### config.mk
export PLATFORM = asap7
export DESIGN_NAME = exe_sequencer
export DESIGN_NICKNAME = d
export VERILOG_FILES = /design/src/rtl/exe_sequencer.sv
export SDC_FILE = /design/constraint.sdc
export NUM_CORES = 1
export LEC_CHECK = 0
export BUFFER_PORTS_ARGS = -buffer_cell BUFx2_ASAP7_75t_R
export CORE_MARGIN = 1.2
export CORE_UTILIZATION = 52
export CORNER = WC
export DETAILED_ROUTE_END_ITERATION = 12
export GPL_TIMING_DRIVEN = 0
export PLACE_DENSITY = 0.9
export SLEW_MARGIN = 20
export SYNTH_ARGS = -nofsm -noshare
export SYNTH_HDL_FRONTEND = slang
export SYNTH_SLANG_ARGS = --single-unit
### constraint.sdc
# times in ps, capacitances in fF
create_clock -name clk -period 485 [get_ports clk]
set_input_delay 48.5 -clock clk [delete_from_list [all_inputs] [get_ports clk]]
set_output_delay 48.5 -clock clk [all_outputs]
set_load 10 [all_outputs]
### src/rtl/exe_sequencer.sv
// Issue/occupancy controller ahead of Execute: holds one bundle for in_lat extra
// cycles (out_valid in_lat+1 cycles after accept); stalls Decode while occupied.
module exe_sequencer #(
  parameter int ADDR_WIDTH = 32,
  parameter int LAT_W      = 4,
  parameter int CNT_W      = 16
) (
  input  logic                  clk,
  input  logic                  rst,
  input  logic                  in_valid,
  output logic                  in_ready,
  input  logic [ADDR_WIDTH-3:0] in_addr,
  input  logic [31:0]           in_insn,
  input  logic [LAT_W-1:0]      in_lat,
  input  logic                  flush,
  output logic                  out_valid,
  input  logic                  out_ready,
  output logic [ADDR_WIDTH-3:0] out_addr,
  output logic [31:0]           out_insn,
  output logic                  busy,
  output logic [CNT_W-1:0]      stall_cnt,
  output logic [CNT_W-1:0]      retire_cnt
);

  typedef enum logic [1:0] {
    IDLE = 2'd0,
    EXEC = 2'd1,
    DONE = 2'd2
  } state_e;

  localparam logic [LAT_W-1:0] LAT_ONE = LAT_W'(1);
  localparam logic [CNT_W-1:0] CNT_ONE = CNT_W'(1);

  state_e                  state_q, state_d;
  logic [LAT_W-1:0]        cnt_q, cnt_d;
  logic [ADDR_WIDTH-3:0]   addr_q, addr_d;
  logic [31:0]             insn_q, insn_d;
  logic                    out_valid_q, out_valid_d;
  logic                    busy_q, busy_d;
  logic [CNT_W-1:0]        stall_q, stall_d;
  logic [CNT_W-1:0]        retire_q, retire_d;

  logic accept;
  logic handoff;

  // DONE can take a new op in the same cycle it hands off, giving 1/cycle for lat-0 ops.
  assign in_ready = !flush && ((state_q == IDLE) || ((state_q == DONE) && out_ready));
  assign accept   = in_valid && in_ready;
  assign handoff  = out_valid_q && out_ready;

  always_comb begin
    state_d  = state_q;
    cnt_d    = cnt_q;
    addr_d   = addr_q;
    insn_d   = insn_q;
    stall_d  = stall_q;
    retire_d = retire_q;

    if (flush) begin
      state_d = IDLE;
      cnt_d   = '0;
    end else begin
      unique case (state_q)
        IDLE, DONE: begin
          if (accept) begin
            addr_d = in_addr;
            insn_d = in_insn;
            if (in_lat == '0) begin
              state_d = DONE;
            end else begin
              state_d = EXEC;
              cnt_d   = in_lat;
            end
          end else if ((state_q == DONE) && out_ready) begin
            state_d = IDLE;
          end
        end
        EXEC: begin
          cnt_d = cnt_q - LAT_ONE;
          if (cnt_q == LAT_ONE) begin
            state_d = DONE;
          end
        end
        default: begin
          state_d = IDLE;
          cnt_d   = '0;
        end
      endcase
    end

    if (in_valid && !in_ready && !flush && (stall_q != '1)) begin
      stall_d = stall_q + CNT_ONE;
    end

    // A handoff in a flush cycle has already completed, so it still retires.
    if (handoff) begin
      retire_d = retire_q + CNT_ONE;
    end

    out_valid_d = (state_d == DONE);
    busy_d      = (state_d != IDLE);
  end

  always_ff @(posedge clk) begin
    if (!rst) begin
      state_q     <= IDLE;
      cnt_q       <= '0;
      addr_q      <= '0;
      insn_q      <= '0;
      out_valid_q <= 1'b0;
      busy_q      <= 1'b0;
      stall_q     <= '0;
      retire_q    <= '0;
    end else begin
      state_q     <= state_d;
      cnt_q       <= cnt_d;
      addr_q      <= addr_d;
      insn_q      <= insn_d;
      out_valid_q <= out_valid_d;
      busy_q      <= busy_d;
      stall_q     <= stall_d;
      retire_q    <= retire_d;
    end
  end

  assign out_valid  = out_valid_q;
  assign out_addr   = addr_q;
  assign out_insn   = insn_q;
  assign busy       = busy_q;
  assign stall_cnt  = stall_q;
  assign retire_cnt = retire_q;

endmodule

==> reports/summary.log, run 1 <==
qor: run_status.run_status completed
qor: routing.number_of_nets_still_failing_antenna_checks_after_routing 0
qor: timing.final_max_slew_viol_count 0
qor: timing.final_min_period_over_clock_period 96.66%
qor: min_path.hold_path_class input port to flip-flop
qor: die.placement_row_count 41
qor: setup_path.worst_setup_path_start_kind flip-flop
qor: global_routing.grt-ovfl-total 0
qor: die.floorplan.die_area 192.6 um^2
qor: timing.tightest_slew 110.3 ps
qor: clock_tree.clock_latency 96 ps
qor: setup_path.critPathKind flip-flop to flip-flop
qor: timing.relSlewSlack 65.55%
qor: logic_synthesis.synthDistinctLibCells 28
qor: setup_path.worst-endpoint-arrival 547 ps
qor: routing.routed_wirelength 1.503 mm
qor: clock_tree.clock_tree.htree_level_count 3
qor: setup_path.cp_max_fanout 8
qor: setup_path.worstSetupEndpointType flip-flop
qor: clock_tree.numCtsBuffers 9
qor: die.fp.dieH 13.88 um
qor: logic_synthesis.postSynthRegisterBits 101
qor: placed_design.placed_cells 818
qor: logic_synthesis.dominant_combinational_cell_family_by_area_after_synthesis simple AND/OR/NAND/NOR gates
qor: logic_synthesis.fraction_of_the_mapped_netlist_area_in_simple_logic_gates 20.88%
qor: global_routing.gr-usage-all-layers 9.529%
qor: routing.vias 5,314
qor: die.die_width 13.88 um
qor: logic_synthesis.synth_compound_area_share 16.75%
qor: clock_tree.clk_transition_reported_paths 43 ps
qor: clock_tree.clockBufferDepth 2
qor: routing.route.detailed.vias_per_inst 6.356
qor: global_routing.first_global_vias 5,125
qor: global_routing.global_route.usage.m2 22.25%
qor: timing.timing.setup.tns 0 ps
qor: logic_synthesis.syn_inst 570
qor: timing.finalSetupViolations 0
qor: logic_synthesis.syn-num-nets 641
qor: setup_path.critPathRequiredTime 563 ps
qor: clock_tree.cts_root_buf BUFx4_ASAP7_75t_R
qor: global_routing.maximum_number_of_pins_on_one_net_before_global_route_repair 17
qor: die.core 126.1 um^2
qor: logic_synthesis.area_of_the_mapped_netlist 68.50 um^2
qor: logic_synthesis.async_flop_share 0%
qor: routing.drt_pass1_iterations 4
qor: global_routing.grt_first_pass_wirelength 2.423 mm
qor: placed_design.routabilityCongestion 0.5389
qor: global_routing.global_route.usage.m4 2.941%
qor: global_routing.grt.busiest_layer M2
qor: logic_synthesis.yosysSeqAreaShare 43.00%
qor: placed_design.detailedPlacementHpwl 1.188 mm
qor: logic_synthesis.synth.largest_area_cell DFFHQNx1_ASAP7_75t_R
qor: timing.clock.fmax 2133 MHz
qor: placed_design.placement.io_buffers 166
qor: layout.drive_gt1_share 51.19%
qor: timing.tmin_final 468.8 ps
qor: routing.routed_m4_length 163 um
qor: routing.drt-m2-wl 589 um
qor: clock_tree.cts_tree done
qor: logic_synthesis.ys_dominant_reg_cell DFFHQNx1_ASAP7_75t_R
qor: layout.num-fill-cells 615
qor: run.maxCapViolCount 0
qor: routing.route.m3.wl 674 um
qor: die.floorplan.initialDensity 54.31%
qor: routing.first_iter_violations 109
qor: logic_synthesis.synthDominantCellAreaShare 43.00%
qor: layout.n_antenna_cell 0
qor: logic_synthesis.synth.yosys.warnings 1
qor: global_routing.gr-usage-m3 17.80%
qor: power_and_ir_drop.p_leak 1167 nW
qor: routing.route.detailed.drc 0
qor: power_and_ir_drop.power_density 4943 nW/um^2
qor: logic_synthesis.post_synth_xor_area_fraction 1.894%
qor: layout.finalNonFillerCells 836
qor: power_and_ir_drop.ir_drop 2024 uV
qor: routing.wire_per_inst 1.798 um
qor: logic_synthesis.synth_adder_area_share 0%
qor: timing.setup_repair_after_global_routing_missed_its_margin no
qor: logic_synthesis.synth.top_cells.by_area DFFHQNx1_ASAP7_75t_R (43%), OA211x2_ASAP7_75t_R (12%), BUFx2_ASAP7_75t_R (9.9%)
qor: layout.layout_area_overhead 23.99%
qor: logic_synthesis.synthesis.area_per_instance 0.1202 um^2
qor: clock_tree.cts.sinks 101
qor: layout.finish.net_count 820
qor: die.pin_count 168
qor: timing.clock_skew 6.249 ps
qor: timing.report.final.hold_viol_count 0
path summary, 6_finish.rpt:
kind,startpoint,endpoint,slack [ps],cells past startpoint
max,state_q[1],retire_cnt[13],16,7
min,out_ready,retire_cnt[0],9,3
max reg2reg,state_q[1],retire_cnt[13],16,7
min reg2reg,stall_cnt[15],stall_cnt[15],85,1
cells by family after synthesis:
| group | count (synthesis) |
|---|---|
| xor gates and xnor gates | 8 |
| DFF | 101 |
| buffers and inverters | 204 |
| and+or+nand+nor | 157 |
| AOI/OAI and AO/OA | 100 |
final cells by class:
cell class                 instances  area, um^2  area share, %
timing repair buffer             168       12.25          14.42
tap                               82       2.391          2.815
inverter                         106       4.636          5.459
multi-input combinational        265       27.08          31.88
buffer                            98       7.348          8.652
clock buffer                      12       1.443          1.700
clock inverter                     4      0.3353         0.3948
sequential                       101       29.45          34.68
report_power, final:
group          total, mW  internal [mW]  switching [mW]  leakage, nW
combinational     0.0989         0.0385          0.0596          868
clock              0.110         0.0460          0.0637         30.5
sequential         0.211          0.204         0.00640          269
total              0.420          0.289           0.130         1170
layout by cell type (no fill, tap or decap), drive strengths merged:
| master | n |
|---|---|
| AO32 | 3 |
| OR2 | 12 |
| INV | 110 |
| OA21 | 3 |
| XNOR2 | 8 |
| NOR3 | 1 |
| DFFHQN | 101 |
| BUF | 278 |
| NAND3 | 1 |
| OR5 | 5 |
| OR4 | 11 |
| AND3 | 21 |
| NOR2 | 5 |
| AND2 | 10 |
| AO21 | 7 |
| AOI21 | 4 |
| AO221 | 2 |
| NAND2 | 75 |
| OA211 | 69 |
| OR3 | 15 |
| OAI21 | 12 |
| AND4 | 1 |
state kept, by name (all words and copies together) (netlist names):
name / cells
busy: 1
stall_cnt: 16
cnt_q: 4
retire_cnt: 16
state_q: 2
out_addr: 30
out_insn: 32
critical path, stage by stage, from the launching register on:
cell                  delay, ps
DFFHQNx1_ASAP7_75t_R        105
OR2x2_ASAP7_75t_R            47
OR5x1_ASAP7_75t_R           103
OR4x1_ASAP7_75t_R            67
BUFx3_ASAP7_75t_R            42
OAI21x1_ASAP7_75t_R          20
OA211x2_ASAP7_75t_R          42
BUFx3_ASAP7_75t_R            24
synth_stat cells (all sizes together) (2+ instances only):
master / n
OA21: 3
DFFHQN: 101
OA211: 69
AO32: 3
OR2: 12
AO221: 2
AND2: 10
AOI21: 4
OAI21: 12
XNOR2: 8
BUF: 98
NOR2: 5
OR3: 15
OR4: 11
AND3: 21
INV: 106
AO21: 7
NAND2: 75
OR5: 5
layer usage:
metal	up-vias	share of wire [%]
M2	2730	39
M3	386	45
M7	-	0
M4	77	11
M5	0	5.1
M1	2121	-
M6	0	0
repair_timing:
action | 4_1_cts | 5_1_grt
gates resized for setup | 0 | 1
setup buffers | 0 | 1
hold endpoints to repair | 7 | 0
hold buffers | 1 | 0
endpoints found under the setup margin | 0 | 36
metrics by stage:
| stage | worst slack (ps) | power (mW) | hold WS [ps] | area (um^2) | utilization [%] |
|---|---|---|---|---|---|
| 6_report | 16.18 | 0.4198 | 9.024 | 84.93 | 67.33 |
| 5_1_grt | 5.858 | 0.4317 | 1.255 | 84.93 | 67.33 |
| 4_1_cts | 12.24 | 0.4220 | 5.251 | 84.84 | 67.26 |
| 3_5_place_dp | 19.38 | 0.3179 | 84.14 | 82.99 | 65.80 |
| 3_3_place_gp | 20.43 | 0.3165 | 83.16 | 82.99 | 65.80 |
| 2_1_floorplan | 37.67 | 0.2945 | 79.62 | 68.50 | - |
Note: power is estimated with default switching activity, not from simulation.
==> inputs of run 2 (changes only) <==
--- a/config.mk
+++ b/config.mk
@@ -11,7 +11,7 @@
 export CORNER = WC
 export DETAILED_ROUTE_END_ITERATION = 12
 export GPL_TIMING_DRIVEN = 0
-export PLACE_DENSITY = 0.9
+export PLACE_DENSITY_LB_ADDON = 0.3
 export SLEW_MARGIN = 20
 export SYNTH_ARGS = -nofsm -noshare
 export SYNTH_HDL_FRONTEND = slang
==> run 2 against run 1 <==
  * Largest power group unchanged
  * Via count shrank 1.3%
  * Global-route usage shrank 0.23 points
  * Flip-flop and latch count is the same
==> reports/summary.log, run 2 (same netlist as run 1, synthesis figures left out) <==
qor: run_status.run_status completed
qor: timing.report.final.hold_viol_count 0
qor: layout.finalCoreUtilization 67.65%
qor: setup_path.worstSetupEndpointType flip-flop
qor: placed_design.post_dp_area 82.99 um^2
qor: layout.n_antenna_cell 0
qor: setup_path.worst_setup_path_start_kind flip-flop
qor: power_and_ir_drop.ir_drop 2225 uV
qor: setup_path.critPathKind flip-flop to flip-flop
qor: routing.routed_m4_length 154 um
qor: power_and_ir_drop.p_leak 1176 nW
qor: clock_tree.clock_tree.htree_level_count 3
qor: routing.wire_per_inst 1.756 um
qor: timing.final_min_period_over_clock_period 97.30%
qor: routing.first_iter_violations 112
qor: global_routing.gr-usage-all-layers 9.299%
qor: global_routing.grt_first_pass_wirelength 2.333 mm
qor: setup_path.cp_max_fanout 8
qor: min_path.worst_hold_startpoint rst
qor: layout.drive_gt1_share 51.19%
qor: setup_path.worst_r2r_startpoint state_q[1]
qor: global_routing.grt-ovfl-total 0
qor: layout.layout_area_overhead 24.56%
qor: clock_tree.clockBufferDepth 2
qor: timing.timing.setup.tns 0 ps
qor: routing.route.detailed.drc 0
qor: layout.layout_commonest_cell BUFx2_ASAP7_75t_R
qor: setup_path.critPathRequiredTime 563 ps
qor: timing.clock.fmax 2119 MHz
qor: placed_design.routabilityCongestion 0.5511
qor: power_and_ir_drop.power_density 5120 nW/um^2
qor: global_routing.first_global_vias 5,025
qor: routing.route.detailed.vias_per_inst 6.276
qor: layout.finish.net_count 820
qor: timing.tightest_slew 114.0 ps
qor: routing.route.m3.wl 657 um
qor: placed_design.detailedPlacementHpwl 1.157 mm
qor: layout.layout_common_cells BUFx2_ASAP7_75t_R (261), INVx1_ASAP7_75t_R (106), DFFHQNx1_ASAP7_75t_R (101)
qor: clock_tree.cts_root_buf BUFx4_ASAP7_75t_R
qor: die.fp.dieH 13.88 um
qor: clock_tree.clk_transition_reported_paths 43 ps
qor: timing.final_max_slew_viol_count 0
qor: clock_tree.cts_tree done
qor: die.pin_count 168
qor: placed_design.placement.io_buffers 166
qor: timing.setup_repair_after_global_routing_missed_its_margin no
qor: timing.clock_skew 6.682 ps
qor: routing.vias 5,247
qor: timing.tmin_final 471.9 ps
qor: layout.final_cell_area 85.32 um^2
qor: die.floorplan.initialDensity 54.31%
qor: clock_tree.clock_latency 96 ps
qor: routing.routed_wirelength 1.468 mm
qor: setup_path.crit_path_start state_q[1]
qor: global_routing.maximum_number_of_pins_on_one_net_before_global_route_repair 17
qor: setup_path.worst-endpoint-arrival 550 ps
qor: die.die_width 13.88 um
qor: die.floorplan.die_area 192.6 um^2
qor: timing.finalSetupViolations 0
qor: timing.relSlewSlack 64.38%
qor: layout.largest_register_ffs 32
qor: routing.number_of_nets_still_failing_antenna_checks_after_routing 0
qor: routing.drt_pass1_iterations 4
qor: die.placement_row_count 41
qor: clock_tree.numCtsBuffers 9
qor: min_path.hold_path_class input port to flip-flop
qor: run.maxCapViolCount 0
qor: die.core 126.1 um^2
qor: routing.drt-m2-wl 568 um
qor: clock_tree.cts.sinks 101
-- run 2: path summary, 6_finish.rpt --
check / slack, ps / to / cells after the start
min reg2reg: 85 / stall_cnt[15] / 1
min: 20 / state_q[1] / 3
max: 13 / retire_cnt[13] / 7
max reg2reg: 13 / retire_cnt[13] / 7
-- run 2: power breakdown --
| part | total [mW] | internal [mW] | switching, mW | leakage [nW] |
|---|---|---|---|---|
| clock network | 0.127 | 0.0627 | 0.0643 | 40.0 |
| logic | 0.0988 | 0.0385 | 0.0594 | 867 |
| registers | 0.211 | 0.204 | 0.00637 | 269 |
| total | 0.437 | 0.306 | 0.130 | 1180 |
-- run 2: layout make-up --
class | count | area, um^2
buffer | 98 | 7.348
clock buffer | 14 | 1.954
clock inverter | 2 | 0.2187
fill | 700 | 40.81
inverter | 106 | 4.636
multi-input combinational | 265 | 27.08
sequential | 101 | 29.45
tap | 82 | 2.391
timing repair buffer | 168 | 12.25
-- run 2: through the flow --
stage | hold slack [ps] | cells | setup WS [ps] | power (mW)
after floorplan | 79.62 | 570 | 37.67 | 0.2945
after global placement | 83.84 | 818 | 19.57 | 0.3167
after detailed placement | 84.98 | 818 | 18.85 | 0.3179
after CTS | 4.561 | 835 | 13.62 | 0.4393
after global routing | 12.40 | 836 | 0.2954 | 0.4492
final | 19.88 | 836 | 13.11 | 0.4368
-- run 2: critical path, cell delays in order, from the launching register on --
cell	delay, ps
DFFHQNx1_ASAP7_75t_R	108
OR2x2_ASAP7_75t_R	48
OR5x1_ASAP7_75t_R	102
OR4x1_ASAP7_75t_R	67
BUFx3_ASAP7_75t_R	42
OAI21x1_ASAP7_75t_R	20
OA211x2_ASAP7_75t_R	42
BUFx3_ASAP7_75t_R	24
-- run 2: metal layers --
metal  GRT usage [%]  share of wire [%]  up-vias
M1                 -                  -     2122
M2             20.42                 39     2698
M3             17.58                 45      338
M4             3.472                 10       89
M5             4.416                6.0        0
M6                 0                  0        0
M7                 0                  0        -
-- run 2: what timing repair did --
action,CTS,global route
setup buffers,0,0
gates resized for setup,0,1
endpoints found under the hold margin,7,1
hold buffers,1,1
endpoints found under the setup margin,0,35
==> inputs of run 3 (changes only) <==
--- a/config.mk
+++ b/config.mk
@@ -6,12 +6,13 @@
 export NUM_CORES = 1
 export LEC_CHECK = 0
 export BUFFER_PORTS_ARGS = -buffer_cell BUFx2_ASAP7_75t_R
-export CORE_MARGIN = 1.2
+export CORE_MARGIN = 1
 export CORE_UTILIZATION = 52
 export CORNER = WC
 export DETAILED_ROUTE_END_ITERATION = 12
 export GPL_TIMING_DRIVEN = 0
 export PLACE_DENSITY_LB_ADDON = 0.3
+export RECOVER_POWER = 50
 export SLEW_MARGIN = 20
 export SYNTH_ARGS = -nofsm -noshare
 export SYNTH_HDL_FRONTEND = slang
==> run 3 against run 2 <==
  * Sequential share of layout area is 0.30 points higher
  * Clock skew fell by 0.82 ps
  * Register-to-register slack better by 3 ps
  * Count of clock-buffer cells in the layout did not move
  * Combinational power about the same
  * First-iteration DRC count is 0.89% higher
  * Critical path depth did not move
  * Setup slack improved by 3.2 ps
  * Maximum frequency grew 0.67%
  * Routed wire length down 4.0%
==> reports/summary.log, run 3 (same netlist as run 1, synthesis figures left out) <==
qor: run_status.run_status completed
qor: setup_path.crit_path_frequent_cell BUFx3_ASAP7_75t_R
qor: timing.relSlewSlack 65.10%
qor: global_routing.first_global_vias 5,037
qor: setup_path.r2r-end retire_cnt[13]
qor: placed_design.detailedPlacementHpwl 1.099 mm
qor: layout.finalNonFillerCells 837
qor: timing.clock.fmax 2133 MHz
qor: global_routing.maximum_number_of_pins_on_one_net_before_global_route_repair 15
qor: setup_path.worstSetupEndpointType flip-flop
qor: setup_path.worst_setup_path_start_kind flip-flop
qor: power_and_ir_drop.power_density 4801 nW/um^2
qor: routing.first_iter_violations 113
qor: routing.route.m3.wl 642 um
qor: layout.finish.net_count 820
qor: power_and_ir_drop.power_frac_comb 24.3%
qor: power_and_ir_drop.p_seq_share 52.0%
qor: power_and_ir_drop.p_clk_share 23.7%
qor: layout.largest_register_ffs 32
qor: layout.drive_gt1_share 51.13%
qor: setup_path.rr_worst_depth 7
qor: die.pin_count 168
qor: die.floorplan.die_area 181.6 um^2
qor: timing.setup_repair_after_global_routing_missed_its_margin no
qor: setup_path.worst-endpoint-arrival 546 ps
qor: power_and_ir_drop.p_leak 1156 nW
qor: routing.highest-signal-layer M5
qor: run.maxCapViolCount 0
qor: placed_design.placed_cells 820
qor: clock_tree.clock_tree.htree_level_count 3
qor: clock_tree.cts_root_buf BUFx4_ASAP7_75t_R
qor: setup_path.worstPathBufferInverterCount 2
qor: power_and_ir_drop.p_int 0.2804 mW
qor: setup_path.cp_max_fanout 8
qor: die.core 129.8 um^2
qor: routing.drt-m2-wl 520 um
qor: layout.n_antenna_cell 0
qor: power_and_ir_drop.total_power 0.4060 mW
qor: timing.report.final.hold_viol_count 0
qor: routing.route.detailed.vias_per_inst 6.252
qor: power_and_ir_drop.power_switching 0.1245 mW
qor: routing.route.detailed.drc 0
qor: min_path.hold_path_depth 3
qor: clock_tree.clock_latency 95 ps
qor: global_routing.grt_first_pass_wirelength 2.254 mm
qor: setup_path.worstPathCellList OR2x2, OR5x1, OR4x1, BUFx3, OAI21x1, OA211x2, BUFx3
qor: global_routing.grt-ovfl-total 0
qor: setup_path.worst_r2r_startpoint state_q[1]
qor: die.floorplan.initialDensity 52.76%
qor: power_and_ir_drop.switching_share 30.65%
qor: timing.tightest_slew 111.7 ps
qor: placed_design.post_dp_area 83.05 um^2
qor: clock_tree.clockBufferDepth 2
qor: routing.drt_pass1_iterations 3
qor: power_and_ir_drop.ir_drop 1867 uV
qor: setup_path.critPathRequiredTime 562 ps
qor: global_routing.gr-usage-all-layers 9.571%
qor: layout.layout_commonest_cell BUFx2_ASAP7_75t_R
qor: clock_tree.clk_transition_reported_paths 40 ps
qor: die.fp.dieH 13.48 um
qor: layout.final_cell_area 84.58 um^2
qor: routing.vias 5,233
qor: routing.routed_wirelength 1.410 mm
qor: setup_path.critPathKind flip-flop to flip-flop
qor: timing.final_max_slew_viol_count 0
qor: timing.final_min_period_over_clock_period 96.65%
qor: layout.layout_area_overhead 23.48%
qor: min_path.hold_path_class input port to flip-flop
qor: die.die_width 13.48 um
qor: routing.wire_per_inst 1.685 um
qor: clock_tree.cts.sinks 101
qor: layout.layout_common_cells BUFx2_ASAP7_75t_R (264), INVx1_ASAP7_75t_R (106), DFFHQNx1_ASAP7_75t_R (101)
qor: placed_design.routabilityCongestion 0.5543
qor: timing.tmin_final 468.7 ps
qor: clock_tree.cts_tree done
qor: min_path.worst_hold_startpoint rst
qor: setup_path.timing.critical_path.max_delay_family simple AND/OR/NAND/NOR gates
qor: setup_path.worst_case_register_to_register_setup_slack 16 ps
qor: timing.clock_skew 5.863 ps
qor: timing.finalSetupViolations 0
qor: placed_design.placement.io_buffers 166
qor: routing.routed_m4_length 161 um
qor: timing.timing.setup.tns 0 ps
qor: timing.hold_ws 21.46 ps
qor: min_path.min_delay_worst_endpoint state_q[1]
qor: clock_tree.post_cts.repair.setup_buffers 0
qor: setup_path.max_stage_delay 109 ps
qor: routing.number_of_nets_still_failing_antenna_checks_after_routing 0
qor: setup_path.crit_path_start state_q[1]
qor: setup_path.slowest_stage_cell_on_the_critical_path DFFHQNx1_ASAP7_75t_R
qor: die.placement_row_count 42
qor: clock_tree.numCtsBuffers 9
## run 3: cell types whose count changed in the layout (fill, tap and decap cells not counted)
cell                before  now
INVx5_ASAP7_75t_R        1    0
BUFx10_ASAP7_75t_R       2    0
INVx3_ASAP7_75t_R        0    1
BUFx24_ASAP7_75t_R       1    0
BUFx2_ASAP7_75t_R      261  264
BUFx4f_ASAP7_75t_R       1    2
BUFx6f_ASAP7_75t_R       2    1
INVx6_ASAP7_75t_R        1    0
## run 3: worst max path at each step
| stage | to | slack [ps] | cells after the start |
|---|---|---|---|
| floorplan | retire_cnt[13] | 38 | 7 |
| global placement | retire_cnt[13] | 19 | 7 |
| detailed placement | retire_cnt[13] | 18 | 7 |
| CTS | retire_cnt[13] | 13 | 7 |
| global route | retire_cnt[13] | 1 | 7 |
| finish | retire_cnt[13] | 16 | 7 |
## run 3: worst register-to-register path: stages, from the launching register on
cell and delay [ps]:
DFFHQNx1_ASAP7_75t_R 109, OR2x2_ASAP7_75t_R 49, OR5x1_ASAP7_75t_R 100, OR4x1_ASAP7_75t_R 66
BUFx3_ASAP7_75t_R 41, OAI21x1_ASAP7_75t_R 20, OA211x2_ASAP7_75t_R 42, BUFx3_ASAP7_75t_R 24
## run 3: per-layer routing
layer / track usage [%] / vias to the layer above
M5: 4.409 / 0
M2: 20.46 / 2670
M4: 3.886 / 97
M7: 0 / -
M6: 0 / 0
M1: - / 2120
M3: 18.41 / 346
## run 3: layout make-up
type / instances / area [um^2]
fillers: 697 / 45.24
flip-flops and latches: 101 / 29.45
multi-input cells: 265 / 27.08
repair buffers: 168 / 12.25
plain buffers: 98 / 7.275
inverters: 106 / 4.636
well taps: 84 / 2.449
clock buffers: 14 / 1.371
clock inverters: 1 / 0.07290
## run 3: power by group through the flow
stage	sequential (mW)	combinational (mW)	clock (mW)
after floorplan	0.219	0.0759	0
after global placement	0.219	0.0976	0
after detailed placement	0.219	0.0982	0
after CTS	0.211	0.0988	0.0984
after global routing	0.212	0.102	0.104
final	0.211	0.0985	0.0963
## run 3: through the flow
step	worst slack [ps]	util, %
6_report	16.26	65.15
5_1_grt	0.9923	65.15
4_1_cts	12.66	65.14
3_5_place_dp	18.38	63.97
3_3_place_gp	18.99	63.97
2_1_floorplan	37.67	-
## run 3: repair_timing
item	4_1_cts	5_1_grt
hold buffers	1	1
endpoints found under the hold margin	7	1
resized for setup	0	1
setup endpoints to repair	0	17
